==> src/rtl/mem_port_arbiter_if.sv <==
// Bundle of the fetch, data and memory handshakes around the shared memory port.
// master is the arbiter's view; slave is the view of the pipeline/memory around it.
interface mem_port_arbiter_if #(
   parameter int unsigned ADDR_W = 32,
   parameter int unsigned XLEN   = 32
);
   // Fetch requester
   logic              if_req;
   logic [ADDR_W-1:0] if_addr;
   logic              if_ready;
   logic [XLEN-1:0]   if_instr;
   // Data requester
   logic              d_req;
   logic              d_we;
   logic [2:0]        d_funct;
   logic [ADDR_W-1:0] d_addr;
   logic [XLEN-1:0]   d_wdata;
   logic              d_ready;
   logic [XLEN-1:0]   d_rdata;
   logic              d_err;
   // Pipeline control
   logic              stall_if;
   logic              stall_mem;
   // Memory side
   logic              mem_req;
   logic              mem_we;
   logic [ADDR_W-1:0] mem_addr;
   logic [3:0]        mem_be;
   logic [XLEN-1:0]   mem_wdata;
   logic              mem_gnt;
   logic              mem_rvalid;
   logic [XLEN-1:0]   mem_rdata;

   modport master (
      input  if_req, if_addr, d_req, d_we, d_funct, d_addr, d_wdata,
      input  mem_gnt, mem_rvalid, mem_rdata,
      output if_ready, if_instr, d_ready, d_rdata, d_err, stall_if, stall_mem,
      output mem_req, mem_we, mem_addr, mem_be, mem_wdata
   );

   modport slave (
      output if_req, if_addr, d_req, d_we, d_funct, d_addr, d_wdata,
      output mem_gnt, mem_rvalid, mem_rdata,
      input  if_ready, if_instr, d_ready, d_rdata, d_err, stall_if, stall_mem,
      input  mem_req, mem_we, mem_addr, mem_be, mem_wdata
   );
endinterface

==> src/rtl/mem_port_arbiter.sv <==
// Shares one single-ported unified memory between instruction fetch and the MEM stage.
// One outstanding req/gnt/rvalid transaction; data wins ties because it is the older
// instruction. Also steers store lanes, extends loads and flags misaligned/illegal accesses.
module mem_port_arbiter #(
   parameter int unsigned ADDR_W = 32,
   parameter int unsigned XLEN   = 32
) (
   input  logic               i_clk,
   input  logic               i_reset,
   mem_port_arbiter_if.master io_bus
);

   typedef enum logic [1:0] {StIdle, StIssue, StWait, StResp} state_e;
   typedef enum logic {OwnIf, OwnD} owner_e;

   // Load/store funct codes (store codes share B/H/W with loads)
   localparam logic [2:0] FnB  = 3'b000;
   localparam logic [2:0] FnH  = 3'b001;
   localparam logic [2:0] FnW  = 3'b010;
   localparam logic [2:0] FnBu = 3'b011;
   localparam logic [2:0] FnHu = 3'b100;

   localparam logic [ADDR_W-1:0] WordMask = ~ADDR_W'(3);

   state_e            r_state,     w_state_nxt;
   owner_e            r_owner,     w_owner_nxt;
   logic              r_store,     w_store_nxt;
   logic [2:0]        r_funct,     w_funct_nxt;
   logic [1:0]        r_off,       w_off_nxt;
   logic              r_mem_req,   w_mem_req_nxt;
   logic              r_mem_we,    w_mem_we_nxt;
   logic [ADDR_W-1:0] r_mem_addr,  w_mem_addr_nxt;
   logic [3:0]        r_mem_be,    w_mem_be_nxt;
   logic [XLEN-1:0]   r_mem_wdata, w_mem_wdata_nxt;
   logic              r_if_ready,  w_if_ready_nxt;
   logic [XLEN-1:0]   r_if_instr,  w_if_instr_nxt;
   logic              r_d_ready,   w_d_ready_nxt;
   logic [XLEN-1:0]   r_d_rdata,   w_d_rdata_nxt;
   logic              r_d_err,     w_d_err_nxt;

   logic              w_d_err;
   logic [3:0]        w_st_be;
   logic [XLEN-1:0]   w_st_wdata;
   logic [7:0]        w_ld_byte;
   logic [15:0]       w_ld_half;
   logic [XLEN-1:0]   w_ld_data;

   // Decode the pending data request: store lane steering and legality of funct/alignment.
   always_comb begin
      w_d_err    = 1'b0;
      w_st_be    = 4'b0000;
      w_st_wdata = '0;
      if (io_bus.d_we) begin
         case (io_bus.d_funct)
            FnB: begin
               w_st_be    = 4'b0001 << io_bus.d_addr[1:0];
               w_st_wdata = {4{io_bus.d_wdata[7:0]}};
            end
            FnH: begin
               w_st_be    = 4'b0011 << {io_bus.d_addr[1], 1'b0};
               w_st_wdata = {2{io_bus.d_wdata[15:0]}};
               w_d_err    = io_bus.d_addr[0];
            end
            FnW: begin
               w_st_be    = 4'b1111;
               w_st_wdata = io_bus.d_wdata;
               w_d_err    = |io_bus.d_addr[1:0];
            end
            default: w_d_err = 1'b1;
         endcase
      end else begin
         case (io_bus.d_funct)
            FnB, FnBu: w_d_err = 1'b0;
            FnH, FnHu: w_d_err = io_bus.d_addr[0];
            FnW:       w_d_err = |io_bus.d_addr[1:0];
            default:   w_d_err = 1'b1;
         endcase
      end
   end

   // Select the addressed lane of the returned word and sign/zero extend it.
   always_comb begin
      w_ld_byte = io_bus.mem_rdata[7:0];
      case (r_off)
         2'd1:    w_ld_byte = io_bus.mem_rdata[15:8];
         2'd2:    w_ld_byte = io_bus.mem_rdata[23:16];
         2'd3:    w_ld_byte = io_bus.mem_rdata[31:24];
         default: w_ld_byte = io_bus.mem_rdata[7:0];
      endcase
      w_ld_half = r_off[1] ? io_bus.mem_rdata[31:16] : io_bus.mem_rdata[15:0];
      case (r_funct)
         FnB:     w_ld_data = {{24{w_ld_byte[7]}}, w_ld_byte};
         FnBu:    w_ld_data = {24'h000000, w_ld_byte};
         FnH:     w_ld_data = {{16{w_ld_half[15]}}, w_ld_half};
         FnHu:    w_ld_data = {16'h0000, w_ld_half};
         default: w_ld_data = io_bus.mem_rdata;
      endcase
   end

   // Next-state and registered-output logic of the arbitration FSM.
   always_comb begin
      w_state_nxt     = r_state;
      w_owner_nxt     = r_owner;
      w_store_nxt     = r_store;
      w_funct_nxt     = r_funct;
      w_off_nxt       = r_off;
      w_mem_req_nxt   = r_mem_req;
      w_mem_we_nxt    = r_mem_we;
      w_mem_addr_nxt  = r_mem_addr;
      w_mem_be_nxt    = r_mem_be;
      w_mem_wdata_nxt = r_mem_wdata;
      w_if_ready_nxt  = 1'b0;
      w_if_instr_nxt  = r_if_instr;
      w_d_ready_nxt   = 1'b0;
      w_d_rdata_nxt   = r_d_rdata;
      w_d_err_nxt     = 1'b0;
      unique case (r_state)
         StIdle: begin
            if (io_bus.d_req) begin
               w_owner_nxt = OwnD;
               if (w_d_err) begin
                  // Illegal access completes without touching memory
                  w_state_nxt   = StResp;
                  w_d_ready_nxt = 1'b1;
                  w_d_err_nxt   = 1'b1;
                  w_d_rdata_nxt = '0;
               end else begin
                  w_state_nxt     = StIssue;
                  w_store_nxt     = io_bus.d_we;
                  w_funct_nxt     = io_bus.d_funct;
                  w_off_nxt       = io_bus.d_addr[1:0];
                  w_mem_req_nxt   = 1'b1;
                  w_mem_we_nxt    = io_bus.d_we;
                  w_mem_addr_nxt  = io_bus.d_addr & WordMask;
                  w_mem_be_nxt    = io_bus.d_we ? w_st_be : 4'b1111;
                  w_mem_wdata_nxt = io_bus.d_we ? w_st_wdata : '0;
               end
            end else if (io_bus.if_req) begin
               w_owner_nxt     = OwnIf;
               w_state_nxt     = StIssue;
               w_store_nxt     = 1'b0;
               w_mem_req_nxt   = 1'b1;
               w_mem_we_nxt    = 1'b0;
               w_mem_addr_nxt  = io_bus.if_addr & WordMask;
               w_mem_be_nxt    = 4'b1111;
               w_mem_wdata_nxt = '0;
            end
         end
         StIssue: begin
            if (io_bus.mem_gnt) begin
               w_state_nxt   = StWait;
               w_mem_req_nxt = 1'b0;
               w_mem_we_nxt  = 1'b0;
            end
         end
         StWait: begin
            if (io_bus.mem_rvalid) begin
               w_state_nxt = StResp;
               if (r_owner == OwnIf) begin
                  w_if_ready_nxt = 1'b1;
                  w_if_instr_nxt = io_bus.mem_rdata;
               end else begin
                  w_d_ready_nxt = 1'b1;
                  if (!r_store) begin
                     w_d_rdata_nxt = w_ld_data;
                  end
               end
            end
         end
         StResp: begin
            w_state_nxt = StIdle;
         end
         default: begin
            w_state_nxt = StIdle;
         end
      endcase
   end

   // State and output registers with synchronous reset.
   always_ff @(posedge i_clk) begin
      if (i_reset) begin
         r_state     <= StIdle;
         r_owner     <= OwnIf;
         r_store     <= 1'b0;
         r_funct     <= 3'b000;
         r_off       <= 2'b00;
         r_mem_req   <= 1'b0;
         r_mem_we    <= 1'b0;
         r_mem_addr  <= '0;
         r_mem_be    <= 4'b0000;
         r_mem_wdata <= '0;
         r_if_ready  <= 1'b0;
         r_if_instr  <= '0;
         r_d_ready   <= 1'b0;
         r_d_rdata   <= '0;
         r_d_err     <= 1'b0;
      end else begin
         r_state     <= w_state_nxt;
         r_owner     <= w_owner_nxt;
         r_store     <= w_store_nxt;
         r_funct     <= w_funct_nxt;
         r_off       <= w_off_nxt;
         r_mem_req   <= w_mem_req_nxt;
         r_mem_we    <= w_mem_we_nxt;
         r_mem_addr  <= w_mem_addr_nxt;
         r_mem_be    <= w_mem_be_nxt;
         r_mem_wdata <= w_mem_wdata_nxt;
         r_if_ready  <= w_if_ready_nxt;
         r_if_instr  <= w_if_instr_nxt;
         r_d_ready   <= w_d_ready_nxt;
         r_d_rdata   <= w_d_rdata_nxt;
         r_d_err     <= w_d_err_nxt;
      end
   end

   assign io_bus.mem_req   = r_mem_req;
   assign io_bus.mem_we    = r_mem_we;
   assign io_bus.mem_addr  = r_mem_addr;
   assign io_bus.mem_be    = r_mem_be;
   assign io_bus.mem_wdata = r_mem_wdata;
   assign io_bus.if_ready  = r_if_ready;
   assign io_bus.if_instr  = r_if_instr;
   assign io_bus.d_ready   = r_d_ready;
   assign io_bus.d_rdata   = r_d_rdata;
   assign io_bus.d_err     = r_d_err;
   assign io_bus.stall_if  = io_bus.if_req && !r_if_ready;
   assign io_bus.stall_mem = io_bus.d_req && !r_d_ready;

endmodule
==> src/flat_wrapper.sv <==
// flat-port wrapper written by rule: the top's interface ports become plain ports
module mem_port_arbiter_flat 
#(
   parameter int unsigned ADDR_W = 32,
   parameter int unsigned XLEN   = 32
)
  (i_clk, i_reset, io_bus_if_req, io_bus_if_addr, io_bus_d_req, io_bus_d_we, io_bus_d_funct, io_bus_d_addr, io_bus_d_wdata, io_bus_mem_gnt, io_bus_mem_rvalid, io_bus_mem_rdata, io_bus_if_ready, io_bus_if_instr, io_bus_d_ready, io_bus_d_rdata, io_bus_d_err, io_bus_stall_if, io_bus_stall_mem, io_bus_mem_req, io_bus_mem_we, io_bus_mem_addr, io_bus_mem_be, io_bus_mem_wdata);
  mem_port_arbiter_if #(.ADDR_W(ADDR_W), .XLEN(XLEN)) io_bus_i ();
  input  logic i_clk;
  input  logic i_reset;
  input wire logic [$bits(io_bus_i.if_req)-1:0] io_bus_if_req;
  input wire logic [$bits(io_bus_i.if_addr)-1:0] io_bus_if_addr;
  input wire logic [$bits(io_bus_i.d_req)-1:0] io_bus_d_req;
  input wire logic [$bits(io_bus_i.d_we)-1:0] io_bus_d_we;
  input wire logic [$bits(io_bus_i.d_funct)-1:0] io_bus_d_funct;
  input wire logic [$bits(io_bus_i.d_addr)-1:0] io_bus_d_addr;
  input wire logic [$bits(io_bus_i.d_wdata)-1:0] io_bus_d_wdata;
  input wire logic [$bits(io_bus_i.mem_gnt)-1:0] io_bus_mem_gnt;
  input wire logic [$bits(io_bus_i.mem_rvalid)-1:0] io_bus_mem_rvalid;
  input wire logic [$bits(io_bus_i.mem_rdata)-1:0] io_bus_mem_rdata;
  output wire logic [$bits(io_bus_i.if_ready)-1:0] io_bus_if_ready;
  output wire logic [$bits(io_bus_i.if_instr)-1:0] io_bus_if_instr;
  output wire logic [$bits(io_bus_i.d_ready)-1:0] io_bus_d_ready;
  output wire logic [$bits(io_bus_i.d_rdata)-1:0] io_bus_d_rdata;
  output wire logic [$bits(io_bus_i.d_err)-1:0] io_bus_d_err;
  output wire logic [$bits(io_bus_i.stall_if)-1:0] io_bus_stall_if;
  output wire logic [$bits(io_bus_i.stall_mem)-1:0] io_bus_stall_mem;
  output wire logic [$bits(io_bus_i.mem_req)-1:0] io_bus_mem_req;
  output wire logic [$bits(io_bus_i.mem_we)-1:0] io_bus_mem_we;
  output wire logic [$bits(io_bus_i.mem_addr)-1:0] io_bus_mem_addr;
  output wire logic [$bits(io_bus_i.mem_be)-1:0] io_bus_mem_be;
  output wire logic [$bits(io_bus_i.mem_wdata)-1:0] io_bus_mem_wdata;
  assign io_bus_i.if_req = io_bus_if_req;
  assign io_bus_i.if_addr = io_bus_if_addr;
  assign io_bus_i.d_req = io_bus_d_req;
  assign io_bus_i.d_we = io_bus_d_we;
  assign io_bus_i.d_funct = io_bus_d_funct;
  assign io_bus_i.d_addr = io_bus_d_addr;
  assign io_bus_i.d_wdata = io_bus_d_wdata;
  assign io_bus_i.mem_gnt = io_bus_mem_gnt;
  assign io_bus_i.mem_rvalid = io_bus_mem_rvalid;
  assign io_bus_i.mem_rdata = io_bus_mem_rdata;
  assign io_bus_if_ready = io_bus_i.if_ready;
  assign io_bus_if_instr = io_bus_i.if_instr;
  assign io_bus_d_ready = io_bus_i.d_ready;
  assign io_bus_d_rdata = io_bus_i.d_rdata;
  assign io_bus_d_err = io_bus_i.d_err;
  assign io_bus_stall_if = io_bus_i.stall_if;
  assign io_bus_stall_mem = io_bus_i.stall_mem;
  assign io_bus_mem_req = io_bus_i.mem_req;
  assign io_bus_mem_we = io_bus_i.mem_we;
  assign io_bus_mem_addr = io_bus_i.mem_addr;
  assign io_bus_mem_be = io_bus_i.mem_be;
  assign io_bus_mem_wdata = io_bus_i.mem_wdata;
  mem_port_arbiter #(.ADDR_W(ADDR_W), .XLEN(XLEN)) u_core (.i_clk(i_clk), .i_reset(i_reset), .io_bus(io_bus_i));
endmodule
==> config.mk <==
export PLATFORM = ihp-sg13g2
export DESIGN_NAME = mem_port_arbiter_flat
export DESIGN_NICKNAME = d
export VERILOG_FILES = /design/src/rtl/mem_port_arbiter_if.sv /design/src/rtl/mem_port_arbiter.sv /design/src/flat_wrapper.sv
export SDC_FILE = /design/constraint.sdc
export NUM_CORES = 1
export LEC_CHECK = 0
export ABC_CLOCK_PERIOD_IN_PS = 1100
export BUFFER_PORTS_ARGS = -buffer_cell sg13g2_buf_2
export CORE_MARGIN = 18
export CORE_UTILIZATION = 41
export CTS_CLUSTER_DIAMETER = 50
export CTS_CLUSTER_SIZE = 4
export DETAILED_ROUTE_END_ITERATION = 12
export HOLD_SLACK_MARGIN = 0.1
export PLACE_DENSITY = 0.69
export SLEW_MARGIN = 0
export SYNTH_ARGS = -nofsm -noshare
export SYNTH_HDL_FRONTEND = slang
export SYNTH_SLANG_ARGS = --single-unit
export TNS_END_PERCENT = 10
==> constraint.sdc <==
create_clock -name i_clk -period 1.1 [get_ports i_clk]
set_input_delay 0.165 -clock i_clk [delete_from_list [all_inputs] [get_ports i_clk]]
set_output_delay 0.165 -clock i_clk [all_outputs]
set_load 0.05 [all_outputs]
# Word level (Yosys, flattened, before mapping)
# Cells that the tools add are included.
# classes
reduce_logical	22
eq_ne	22
muxes	47
bitwise	5
shift	2
# ops
operator	n
$mux W32	12
$pmux W32 S4	1
$pmux W32 S3	1
$pmux W32 S2	1
$pmux W8 S3	1
$mux W16	1
$mux W4	4
$mux W1	14
$pmux W4 S3	1
$reduce_and A3 Y1	4
$mux W2	5
$ne A2 B2 Y1 const B	5
$eq A3 B2 Y1 const B	3
$eq A2 B2 Y1 const B	4
$pmux W2 S4	1
$reduce_or A2 Y1	4
$eq A3 B1 Y1 const B	2
$eq A3 B3 Y1 const B	2
$logic_not A3 Y1	2
$ne A3 B3 Y1 const B	2
$pmux W1 S2	3
$pmux W1 S3	2
$reduce_and A6 Y1	1
$reduce_bool A2 Y1	3
other kinds (11)	19
# word_totals
elab_cells	113
ff_bits	146
in_bits	138
out_inout_bits	139

# Longest topological paths before layout
# Gate-level depths: netlist of run 1.
# logic_depth
ltp_word	7
ltp_mapped	9

# Worst setup path after synthesis of run 1
# No wires, ideal clock.
# synth_path
path_type	in2reg
start	input port io_bus_d_addr[0]
end	register u_core.r_d_rdata[10], in the netlist u_core.io_bus.d_rdata[10]
path_slack_ns	-0.101
arrival_time_ns	1.082
cell_stages	9
setup_ns	0.119
required_ns	0.981
n_path_buf	4
cell_sequence	buf_8 -> a21oi_2 -> o21ai_1 -> nand4_1 -> buf_4 -> and2_1 -> buf_8 -> buf_16 -> a21o_1
# synth_via
elab_chain_cells	5
# synth_lines
item	line_no	source
start: declaration	flat_wrapper.sv:16	input wire logic [$bits(io_bus_i.d_addr)-1:0] io_bus_d_addr;
$reduce_or A2 Y1	mem_port_arbiter.sv:67, mem_port_arbiter.sv:75	
$pmux W1 S3 (on tied branches)	mem_port_arbiter.sv:72, mem_port_arbiter.sv:54	
$mux W1 (*)	mem_port_arbiter.sv:53	if (io_bus.d_we) begin
$ne A2 B1 Y1 (no line) (*)	--	
$reduce_and A6 Y1 (no line) (*)	--	
end signal: assignment	mem_port_arbiter.sv:211	r_d_rdata <= w_d_rdata_nxt;
end: declaration	mem_port_arbiter.sv:38	logic [XLEN-1:0] r_d_rdata, w_d_rdata_nxt;
# Every way passes the cells marked *; elsewhere a longest branch is shown, timed or not.
# A chain may end at the register's enable or synchronous reset.

# Worst setup path in the final report of run 1
# layout_path
start	register u_core.r_off[0]
end	register u_core.r_d_rdata[17], in the netlist u_core.io_bus.d_rdata[17]
# layout_via
elab_chain_cells	7
# layout_lines
item	line_no	source
start: declaration	mem_port_arbiter.sv:29	logic [1:0] r_off, w_off_nxt;
start signal: assignment	mem_port_arbiter.sv:202	r_off <= w_off_nxt;
$eq A2 B2 Y1 / $eq A2 B1 Y1 (equally long branches)	mem_port_arbiter.sv:84	case (r_off)
$pmux W8 S3 (*)	mem_port_arbiter.sv:84	
$pmux W32 S4 (*)	mem_port_arbiter.sv:91	case (r_funct)
$mux W32 (*)	mem_port_arbiter.sv:164	if (!r_store) begin
$mux W32 (*)	mem_port_arbiter.sv:159	if (r_owner == OwnIf) begin
$mux W32 (*)	mem_port_arbiter.sv:157	if (io_bus.mem_rvalid) begin
$pmux W32 S2 (*)	mem_port_arbiter.sv:117	unique case (r_state)
# Every way passes the cells marked *; elsewhere a longest branch is shown, timed or not. The select of a mux whose other input is x is not followed.

==> flow_metrics.tcl, run 1 <==
set metrics [dict create \
    outcome "complete, but fails checks" \
    violations "fanout limit, setup timing" \
    num_io_pins 277 \
    fill_cells 1664 \
    drt_first_pass_iters 4 \
    drv_cap 0 \
    swShare_pct 20.5 \
    antenna_found_initial 0 \
    cp_slowest_stage_delay_ns 0.22 \
    ys_ff_latch 144 \
    pwr-share-clk_pct 38.6 \
    worstPathMaxFanout 7 \
    r2r_cells 7 \
    yosysWarnings 1 \
    finalHoldViolCount 0 \
    worst_pin_slew_ns 0.179 \
    vias_per_cell 5.27 \
    grt_setup_unrepaired "yes" \
    fin_crit_sh_pct 104 \
    clockRootBuffer "buf_8" \
    powerDensity_nw_per_um2 734 \
    finalSetupViolations 24 \
    min_from "io_bus_d_wdata[29]" \
    dp_hpwl_mm 30.4 \
    r2r-end "u_core.io_bus.d_rdata[17]" \
    area_growth_pct 56.4 \
    drive_gt1_share_pct 28.6 \
    drv_fanout 1 \
    rows 48 \
    drc 0 \
    min_delay_worst_endpoint "u_core.io_bus.mem_wdata[29]" \
    gp_congestion 0.562 \
    die_h_um 221 \
    path_clk_slew_ns 0.03 \
    placed_cells 1402 \
    wl_per_cell_um 25.2 \
    dieArea_um2 49000 \
    finalMaxSlewViolations 0 \
    final.setup.worst_slack_ns -0.0398 \
    numClockSinks 144 \
    final_cells 1575 \
    r2r-start "u_core.r_off[0]" \
    final_nets 1699 \
    htree_levels 5 \
    cts_tree "done" \
    power_frac_seq_pct 46.6 \
    wl_mm 39.7 \
    worstPathRequired_ns 1.35 \
    taps 0 \
    diodes 0 \
    setup_tns_ns -0.239 \
    antenna_violating_nets_post_route 0 \
    yosysUniqueCellTypes 34 \
    internal_power_mw 12.9 \
    yosysSeqAreaShare_pct 50.1 \
    yosys.area.top_type_share_pct 50.1 \
    irDropWorstVdd_v 0.0142 \
    clock_skew_ns 0.00841 \
    synthCells 885 \
    arrival_ns 1.39 \
    fmax_ghz 0.877 \
    coreArea_um2 33500 \
    synth.area.top_cells "dfrbpq_1, a21oi_1, nand2_1" \
    synth.cell_area_um2 14100 \
    start_util_pct 42.0 \
    power_leakage_nw 897 \
    grt_pass1_wl_mm 59.4 \
    drt-initial-drc-count 591 \
    crit_path_cell_trace "mux4_1 -> mux2_1 -> nand3_1 -> buf_8 -> buf_1 -> a21oi_2 -> a21o_1" \
    post-route-min-period_ns 1.14 \
    synth.avg_cell_area_um2 15.9 \
    die_width_um 221 \
    track_usage_pct 10.5 \
    comb_power_share_pct 14.8 \
    end_kind "flip-flop" \
    hold_path_class "in -> reg" \
    gr-total-overflow 0 \
    grt_pass1_vias 8594 \
    critical_path_class "reg -> reg" \
    reg2reg_slack_ns -0.04 \
    cts_buffers 49 \
    synth_area_leader_cell "dfrbpq_1" \
    min_path_cells 5 \
    clockBufferDepth 3 \
    max_slew_margin_pct 92.9 \
    crit_slowest_cell "mux4_1" \
    port_buffers 272 \
    clk_latency_ns 0.37 \
    grt_max_degree 17 \
    vias 8298 \
    cp-start-kind "flip-flop" \
    switchingPower_mw 3.32 \
]
## kinds of logic (layout without fill, tap and decap cells)
| family | Yosys count | after routing | share of synthesized area [%] |
|---|---|---|---|
| flip-flops | 144 | 144 | 50.1 |
| AND/OR/NAND/NOR | 319 | 319 | 19.0 |
| multiplexers | 4 | 4 | 0.657 |
| AO/OA/AOI/OAI | 284 | 284 | 21.0 |
| XOR/XNOR | 1 | 1 | 0.103 |
| other | 2 | 146 | 0.103 |
| buffers and inverters | 131 | 677 | 9.14 |
## state kept, by name (all words and copies together), names as in the netlist
name                     flops
u_core.r_off                 2
u_core.r_funct               3
u_core.io_bus.mem_we         1
u_core.io_bus.mem_be         4
u_core.io_bus.if_ready       1
u_core.r_state               2
u_core.io_bus.if_instr      32
u_core.r_owner               1
u_core.io_bus.mem_wdata     32
u_core.io_bus.mem_req        1
u_core.io_bus.mem_addr      30
u_core.io_bus.d_err          1
u_core.io_bus.d_rdata       32
u_core.r_store               1
u_core.io_bus.d_ready        1
## through the flow
step / util, % / hold slack (ns) / area, um^2 / setup WS, ns / power (mW)
CTS: 64.8 / 0.101 / 21700 / -0.0324 / 16.1
finish: 65.7 / 0.118 / 22000 / -0.0398 / 16.2
detailed placement: 54.6 / 0.276 / 18300 / -0.211 / 9.58
global placement: 54.6 / 0.271 / 18300 / -0.176 / 9.56
global route: 65.7 / 0.114 / 22000 / -0.100 / 16.7
floorplan: - / 0.267 / 15200 / -0.0719 / 8.91
## cell usage in the layout (no fill, tap or decap), types with 4 or more instances in the layout
cell type and instances:
buf_2 309, tiehi 144, dfrbpq_1 142, nand2_1 122, buf_1 112, dlygate4sd3_1 102, a21oi_1 99, nand2b_1 88
o21ai_1 78, inv_1 64, buf_8 52, a221oi_1 42, a21o_1 36, nor2_1 27, a21oi_2 25, buf_16 19
buf_4 19, nor2b_1 18, nand3_1 14, nand2_2 13, or2_1 11, nand3b_1 5, a22oi_1 4
## Yosys cell counts, drive strengths merged
library cell	count
a21o	36
a21oi	124
a221oi	42
a22oi	4
and2	4
and4	3
buf	83
dfrbpq	144
inv	48
mux2	3
mux4	1
nand2	135
nand2b	89
nand3	14
nand3b	5
nand4	3
nor2	30
nor2b	19
nor3	3
nor4	1
o21ai	78
or2	11
or3	2
tiehi	1
tielo	1
xor2	1
## area by class of cell
cell class | count | area [um^2] | share of cell area, %
flip-flops and latches | 144 | 7060 | 32.0
repair buffers | 564 | 6140 | 27.9
multi-input cells | 608 | 5930 | 26.9
clock buffers | 49 | 1500 | 6.82
tie cells | 146 | 1060 | 4.81
inverters | 48 | 261 | 1.19
clock inverters | 16 | 87.1 | 0.395
## critical path: cells and delay by family, from the launching register on
family | cells | cell delay, ns
buffers and inverters | 2 | 0.22
AO/OA/AOI/OAI | 2 | 0.17
AND/OR/NAND/NOR | 1 | 0.13
flip-flops | 1 | 0.19
multiplexers | 2 | 0.33
## power by group through the flow
stage	Combinational (mW)	Clock (mW)	Sequential [mW]
global route	2.58	6.57	7.55
global placement	1.98	0	7.58
finish	2.40	6.24	7.53
CTS	2.28	6.30	7.53
floorplan	0.951	0	7.96
detailed placement	2.00	0	7.59
## what timing repair did
item	in CTS	in global routing
endpoints found under the setup margin	57	131
setup buffers	4	3
gates resized for setup	32	48
pin swaps	10	21
hold endpoints to repair	124	0
cloned	0	0
hold buffers	102	0
## metal layers
layer   track usage, %  vias to the layer above  routed length, um
Metal4           0.215                        2               1270
Metal3            16.9                      191              17600
Metal2            25.9                     3772              20800
Metal5               0                        -                  4
Metal1               -                     4333                  -
## how the worst max path moves through the flow
stage                                      end         startpoint  depth (start not counted)  slack [ns]
detailed placement  u_core.io_bus.mem_addr[13]  io_bus_d_funct[1]                          8       -0.21
CTS                  u_core.io_bus.d_rdata[20]    u_core.r_off[0]                          7       -0.03
finish               u_core.io_bus.d_rdata[17]    u_core.r_off[0]                          7       -0.04
global placement     u_core.io_bus.d_rdata[27]  io_bus_d_funct[0]                          8       -0.18
floorplan            u_core.io_bus.d_rdata[10]   io_bus_d_addr[0]                          9       -0.07
global route         u_core.io_bus.d_rdata[17]    u_core.r_off[0]                          7       -0.10
Power figures use the tool's default switching activity.
==> run 2: changes to the inputs <==
CORE_UTILIZATION = 47   (was 41)
GPL_TIMING_DRIVEN = 0   (was unset)
PLACE_DENSITY = 0.78   (was 0.69)
SKIP_CTS_REPAIR_TIMING = 1   (was unset)
==> run 2 against run 1 <==
The flow still finishes with violations (fanout limit, setup timing). Fmax fell by 12%. Routed wire length grew 9.6%. Via count rose by 4.9%. Worst hold slack worse by 0.020 ns. Combinational power is 8% higher. Critical path type unchanged. Critical endpoint is now u_core.io_bus.d_rdata[16].
==> flow_metrics.tcl, run 2 (same netlist as run 1, synthesis figures left out) <==
set metrics [dict create \
    outcome "complete, but fails checks" \
    violations "fanout limit, setup timing" \
    path_clk_slew_ns 0.03 \
    crit_slowest_cell "mux4_1" \
    hold_path_class "in -> reg" \
    max_slew_margin_pct 90.6 \
    wl_mm 43.5 \
    utilization_pct 75.2 \
    drc 0 \
    finalHoldViolCount 0 \
    worst_pin_slew_ns 0.235 \
    power_leakage_nw 652 \
    grt_setup_unrepaired "yes" \
    wl_metal2_mm 22.4 \
    final_cells 1537 \
    power_mw 16.4 \
    clockBufferDepth 3 \
    start_util_pct 47.9 \
    coreArea_um2 29400 \
    drt-initial-drc-count 750 \
    startpoint "u_core.r_off[0]" \
    antenna_found_initial 0 \
    gp_congestion 0.580 \
    diodes 0 \
    vias_per_cell 5.67 \
    irDropWorstVdd_v 0.0104 \
    crit_path_cell_trace "mux4_1 -> mux2_1 -> nand3_1 -> buf_4 -> buf_2 -> buf_8 -> a21oi_2 -> a21o_1" \
    wl_per_cell_um 28.3 \
    clockRootBuffer "buf_8" \
    drive_gt1_share_pct 28.7 \
    rows 45 \
    final.setup.worst_slack_ns -0.191 \
    clock_skew_ns 0.00732 \
    antenna_violating_nets_post_route 0 \
    critical_path_class "reg -> reg" \
    finalSetupViolations 117 \
    die_width_um 209 \
    arrival_ns 1.55 \
    final_nets 1661 \
    powerDensity_nw_per_um2 743 \
    cp-start-kind "flip-flop" \
    worstPathRequired_ns 1.35 \
    grt_pass1_wl_mm 58.5 \
    drt_first_pass_iters 5 \
    crit_path_end "u_core.io_bus.d_rdata[16]" \
    taps 0 \
    fmax_ghz 0.774 \
    wl_metal4_mm 2.79 \
    r2r-start "u_core.r_off[0]" \
    dp_hpwl_mm 31.4 \
    clk_latency_ns 0.37 \
    fill_cells 1288 \
    post-route-min-period_ns 1.29 \
    gr-total-overflow 0 \
    die_h_um 209 \
    end_kind "flip-flop" \
    area_growth_pct 56.9 \
    top_layer "Metal5" \
    fin_crit_sh_pct 117 \
    finalMaxSlewViolations 0 \
    drv_cap 0 \
    cts_buffers 49 \
    min_from "io_bus_d_wdata[27]" \
    numClockSinks 144 \
    grt_pass1_vias 8166 \
    cts_tree "done" \
    cp_slowest_stage_delay_ns 0.27 \
    track_usage_pct 11.6 \
    placed_cells 1356 \
    vias 8708 \
    num_io_pins 277 \
    drv_fanout 1 \
    r2r_cells 8 \
    dieArea_um2 43700 \
    grt_max_degree 17 \
    final_common_cell "buf_2" \
    worstPathMaxFanout 8 \
    htree_levels 5 \
    port_buffers 267 \
    final_cell_mix "buf_2, tiehi, dfrbpq_1, nand2_1, a21oi_1" \
    reg2reg_slack_ns -0.19 \
    r2r-end "u_core.io_bus.d_rdata[16]" \
    wl_metal3_mm 18.3 \
]
## run 2: cell count changes in the layout (fill, tap and decap cells not counted), sizes merged
cell | previous run | this run
buf | 511 | 486
dlygate4sd3 | 102 | 89
## run 2: worst min-delay path by stage
| stage | depth (start not counted) | endpoint |
|---|---|---|
| after floorplan | 2 | u_core.r_store |
| after global placement | 2 | u_core.io_bus.mem_wdata[17] |
| after detailed placement | 2 | u_core.io_bus.mem_wdata[21] |
| after CTS | 3 | u_core.io_bus.mem_wdata[6] |
| after global routing | 4 | u_core.r_state[0] |
| final | 5 | u_core.io_bus.mem_wdata[27] |
## run 2: layout make-up
type	instances	area, um^2	share of cell area (%)
Tie cell	146	1060	4.79
Buffer	74	1110	5.01
Multi-Input combinational cell	608	5880	26.6
Timing Repair Buffer	452	5150	23.3
Inverter	48	263	1.19
Clock buffer	49	1500	6.80
Sequential cell	144	7060	31.9
Clock inverter	16	87.1	0.394
## run 2: report_power, final
part	total (mW)	switching, mW	internal [mW]
Combinational	2.58	1.41	1.17
Clock	6.31	1.96	4.35
Sequential	7.54	0.0935	7.44
Total	16.4	3.46	13.0
## run 2: layer usage
layer	vias to the layer above	GRT usage (%)
Metal3	409	18.5
Metal4	2	0.100
Metal1	4271	-
Metal2	4026	28.8
Metal5	-	0
## run 2: worst max-delay path, delay by kind of cell (launching register included)
kind | cells | cell delay, ns
AO/OA/AOI/OAI | 2 | 0.17
flip-flops | 1 | 0.22
buffers and inverters | 3 | 0.33
multiplexers | 2 | 0.41
AND/OR/NAND/NOR | 1 | 0.06
## run 2: through the flow
step	setup WS [ns]	hold WS, ns	cell area (um^2)	TNS, ns
after detailed placement	-0.609	0.276	18000	-64.04
after CTS	-0.605	-0.0486	19600	-52.15
after global routing	-0.249	0.0907	22100	-21.31
after floorplan	-0.0719	0.267	15200	-4.41
after global placement	-0.290	0.271	17600	-27.22
final	-0.191	0.0988	22100	-12.98
==> run 3: changes to the inputs <==
CORE_UTILIZATION = 48   (was 47)
CTS_BUF_LIST = sg13g2_buf_8   (was unset)
PLACE_DENSITY = 0.79   (was 0.78)
==> run 3 against run 2 <==
The run still ends with fanout limit, setup timing unresolved. Global-route usage about the same. Non-clock buffer count down 40. Count of clock-buffer cells in the layout unchanged. Register-to-register slack worse by 0.08 ns. Largest cell class unchanged. Sequential cell count unchanged. Critical path type unchanged. Highest routed layer unchanged. Clock power down 20%. Combinational power down 8%.
==> flow_metrics.tcl, run 3 (same netlist as run 1, synthesis figures left out) <==
set metrics [dict create \
    r2r-end "u_core.io_bus.d_rdata[14]" \
    outcome "complete, but fails checks" \
    utilization_pct 72.0 \
    clock_skew_ns 0.0131 \
    path_clk_slew_ns 0.03 \
    wl_metal3_mm 17.7 \
    power_leakage_nw 678 \
    port_buffers 267 \
    worstPathRequired_ns 1.29 \
    die_h_um 207 \
    htree_levels 5 \
    post-route-min-period_ns 1.37 \
    irDropWorstVdd_v 0.0136 \
    internal_power_mw 11.8 \
    post-place-ws_ns -0.623 \
    vias 8375 \
    grt_max_degree 17 \
    crit_path_end "u_core.io_bus.d_rdata[14]" \
    setup_tns_ns -14.95 \
    hold_path_class "in -> reg" \
    rows 45 \
    wl_per_cell_um 27.3 \
    worst_pin_slew_ns 0.251 \
    clk_latency_ns 0.31 \
    max_slew_margin_pct 90.0 \
    arrival_ns 1.56 \
    start_util_pct 48.5 \
    r2r_cells 10 \
    end_kind "flip-flop" \
    clockBufferDepth 3 \
    violations "fanout limit, setup timing" \
    fin_crit_sh_pct 124 \
    final.setup.worst_slack_ns -0.269 \
    gr-total-overflow 0 \
    finalSetupViolations 107 \
    gp_congestion 0.573 \
    dieArea_um2 43000 \
    fmax_ghz 0.730 \
    antenna_found_initial 0 \
    cts_buffers 49 \
    drt_first_pass_iters 5 \
    grt_pass1_vias 8021 \
    critical_path_class "reg -> reg" \
    final_nets 1621 \
    numClockSinks 144 \
    track_usage_pct 11.6 \
    die_width_um 207 \
    cp-start-kind "flip-flop" \
    finalHoldViolCount 0 \
    area_growth_pct 48.5 \
    wl_metal4_mm 2.25 \
    num_io_pins 277 \
    finalMaxSlewViolations 0 \
    grt_setup_unrepaired "yes" \
    powerDensity_nw_per_um2 716 \
    cp_slowest_stage_delay_ns 0.20 \
    coreArea_um2 29100 \
    swShare_pct 21.4 \
    cts_tree "done" \
    wl_mm 40.9 \
    r2r-start "u_core.r_state[0]" \
    worstPathMaxFanout 8 \
    comb_power_share_pct 15.9 \
    drc 0 \
    drv_cap 0 \
    reg2reg_slack_ns -0.27 \
    antenna_violating_nets_post_route 0 \
    crit_top_cell "buf_16" \
    final_cell_mix "buf_2, tiehi, dfrbpq_1, nand2_1, a21oi_1" \
    dp_hpwl_mm 31.0 \
    vias_per_cell 5.59 \
    crit_path_cell_trace "buf_16 -> nor2_2 -> buf_1 -> nand4_1 -> buf_4 -> and2_1 -> buf_8 -> buf_16 -> buf_16 -> a21o_1" \
    drv_fanout 1 \
    power_frac_seq_pct 50.3 \
    drt-initial-drc-count 567 \
    pwr-share-clk_pct 33.9 \
    wl_metal2_mm 21.0 \
    startpoint "u_core.r_state[0]" \
    grt_pass1_wl_mm 56.3 \
    power_mw 15.0 \
    drive_gt1_share_pct 27.9 \
    taps 0 \
    switchingPower_mw 3.20 \
    crit_slowest_cell "dfrbpq_2" \
    diodes 0 \
    final_common_cell "buf_2" \
    clockRootBuffer "buf_8" \
]
-- run 3: cell count changes in the layout (fill, tap and decap cells not counted), moves of 5 or more --
cell,before,now
buf_16,32,12
a21oi_1,103,121
buf_8,59,74
buf_1,87,79
dlygate4sd3_1,89,56
a21oi_2,21,3
buf_4,7,12
-- run 3: power groups by stage --
| stage | Combinational [mW] | Clock (mW) | Sequential [mW] |
|---|---|---|---|
| floorplan | 0.951 | 0 | 7.96 |
| global placement | 1.95 | 0 | 7.57 |
| detailed placement | 2.04 | 0 | 7.58 |
| CTS | 2.05 | 5.09 | 7.53 |
| global route | 2.52 | 5.36 | 7.55 |
| finish | 2.38 | 5.07 | 7.53 |
-- run 3: how the worst min path moves through the flow --
| stage | start | to | slack (ns) | depth (start not counted) |
|---|---|---|---|---|
| final | io_bus_d_wdata[11] | u_core.io_bus.mem_wdata[27] | 0.10 | 3 |
| after global routing | io_bus_d_wdata[16] | u_core.io_bus.mem_wdata[16] | 0.11 | 3 |
| after CTS | io_bus_d_wdata[7] | u_core.io_bus.mem_wdata[7] | 0.02 | 3 |
| after detailed placement | u_core.io_bus.mem_wdata[31] | u_core.io_bus.mem_wdata[31] | 0.28 | 2 |
| after global placement | u_core.io_bus.mem_wdata[5] | u_core.io_bus.mem_wdata[5] | 0.27 | 2 |
| after floorplan | u_core.r_store | u_core.r_store | 0.27 | 2 |
-- run 3: cell type report --
cell class	instances	area, um^2
clock inverters	16	87.1
clock buffers	49	1160
multi-input cells	608	5770
tie cells	146	1060
inverters	48	261
plain buffers	78	1150
fillers	1338	8140
repair buffers	408	4390
flip-flops and latches	144	7060
-- run 3: worst max-delay path: cells and delay by family (launching register included) --
family | cells | cell delay (ns)
buf+inv | 6 | 0.56
simple gates | 3 | 0.37
flops | 1 | 0.20
compound gates | 1 | 0.11
-- run 3: routing by layer --
metal   part of all wire, %  GRT usage, %
Metal2                   51          28.3
Metal5               0.0049             0
Metal4                  5.5         0.249
Metal3                   43          18.7
-- run 3: stage by stage --
stage	instances	hold slack, ns	instance area (um^2)
2_1_floorplan	1029	0.267	15200
5_1_grt	1497	0.106	20900
4_1_cts	1421	0.0226	19300
3_3_place_gp	1296	0.271	17600
6_report	1497	0.103	20900
3_5_place_dp	1356	0.276	18000
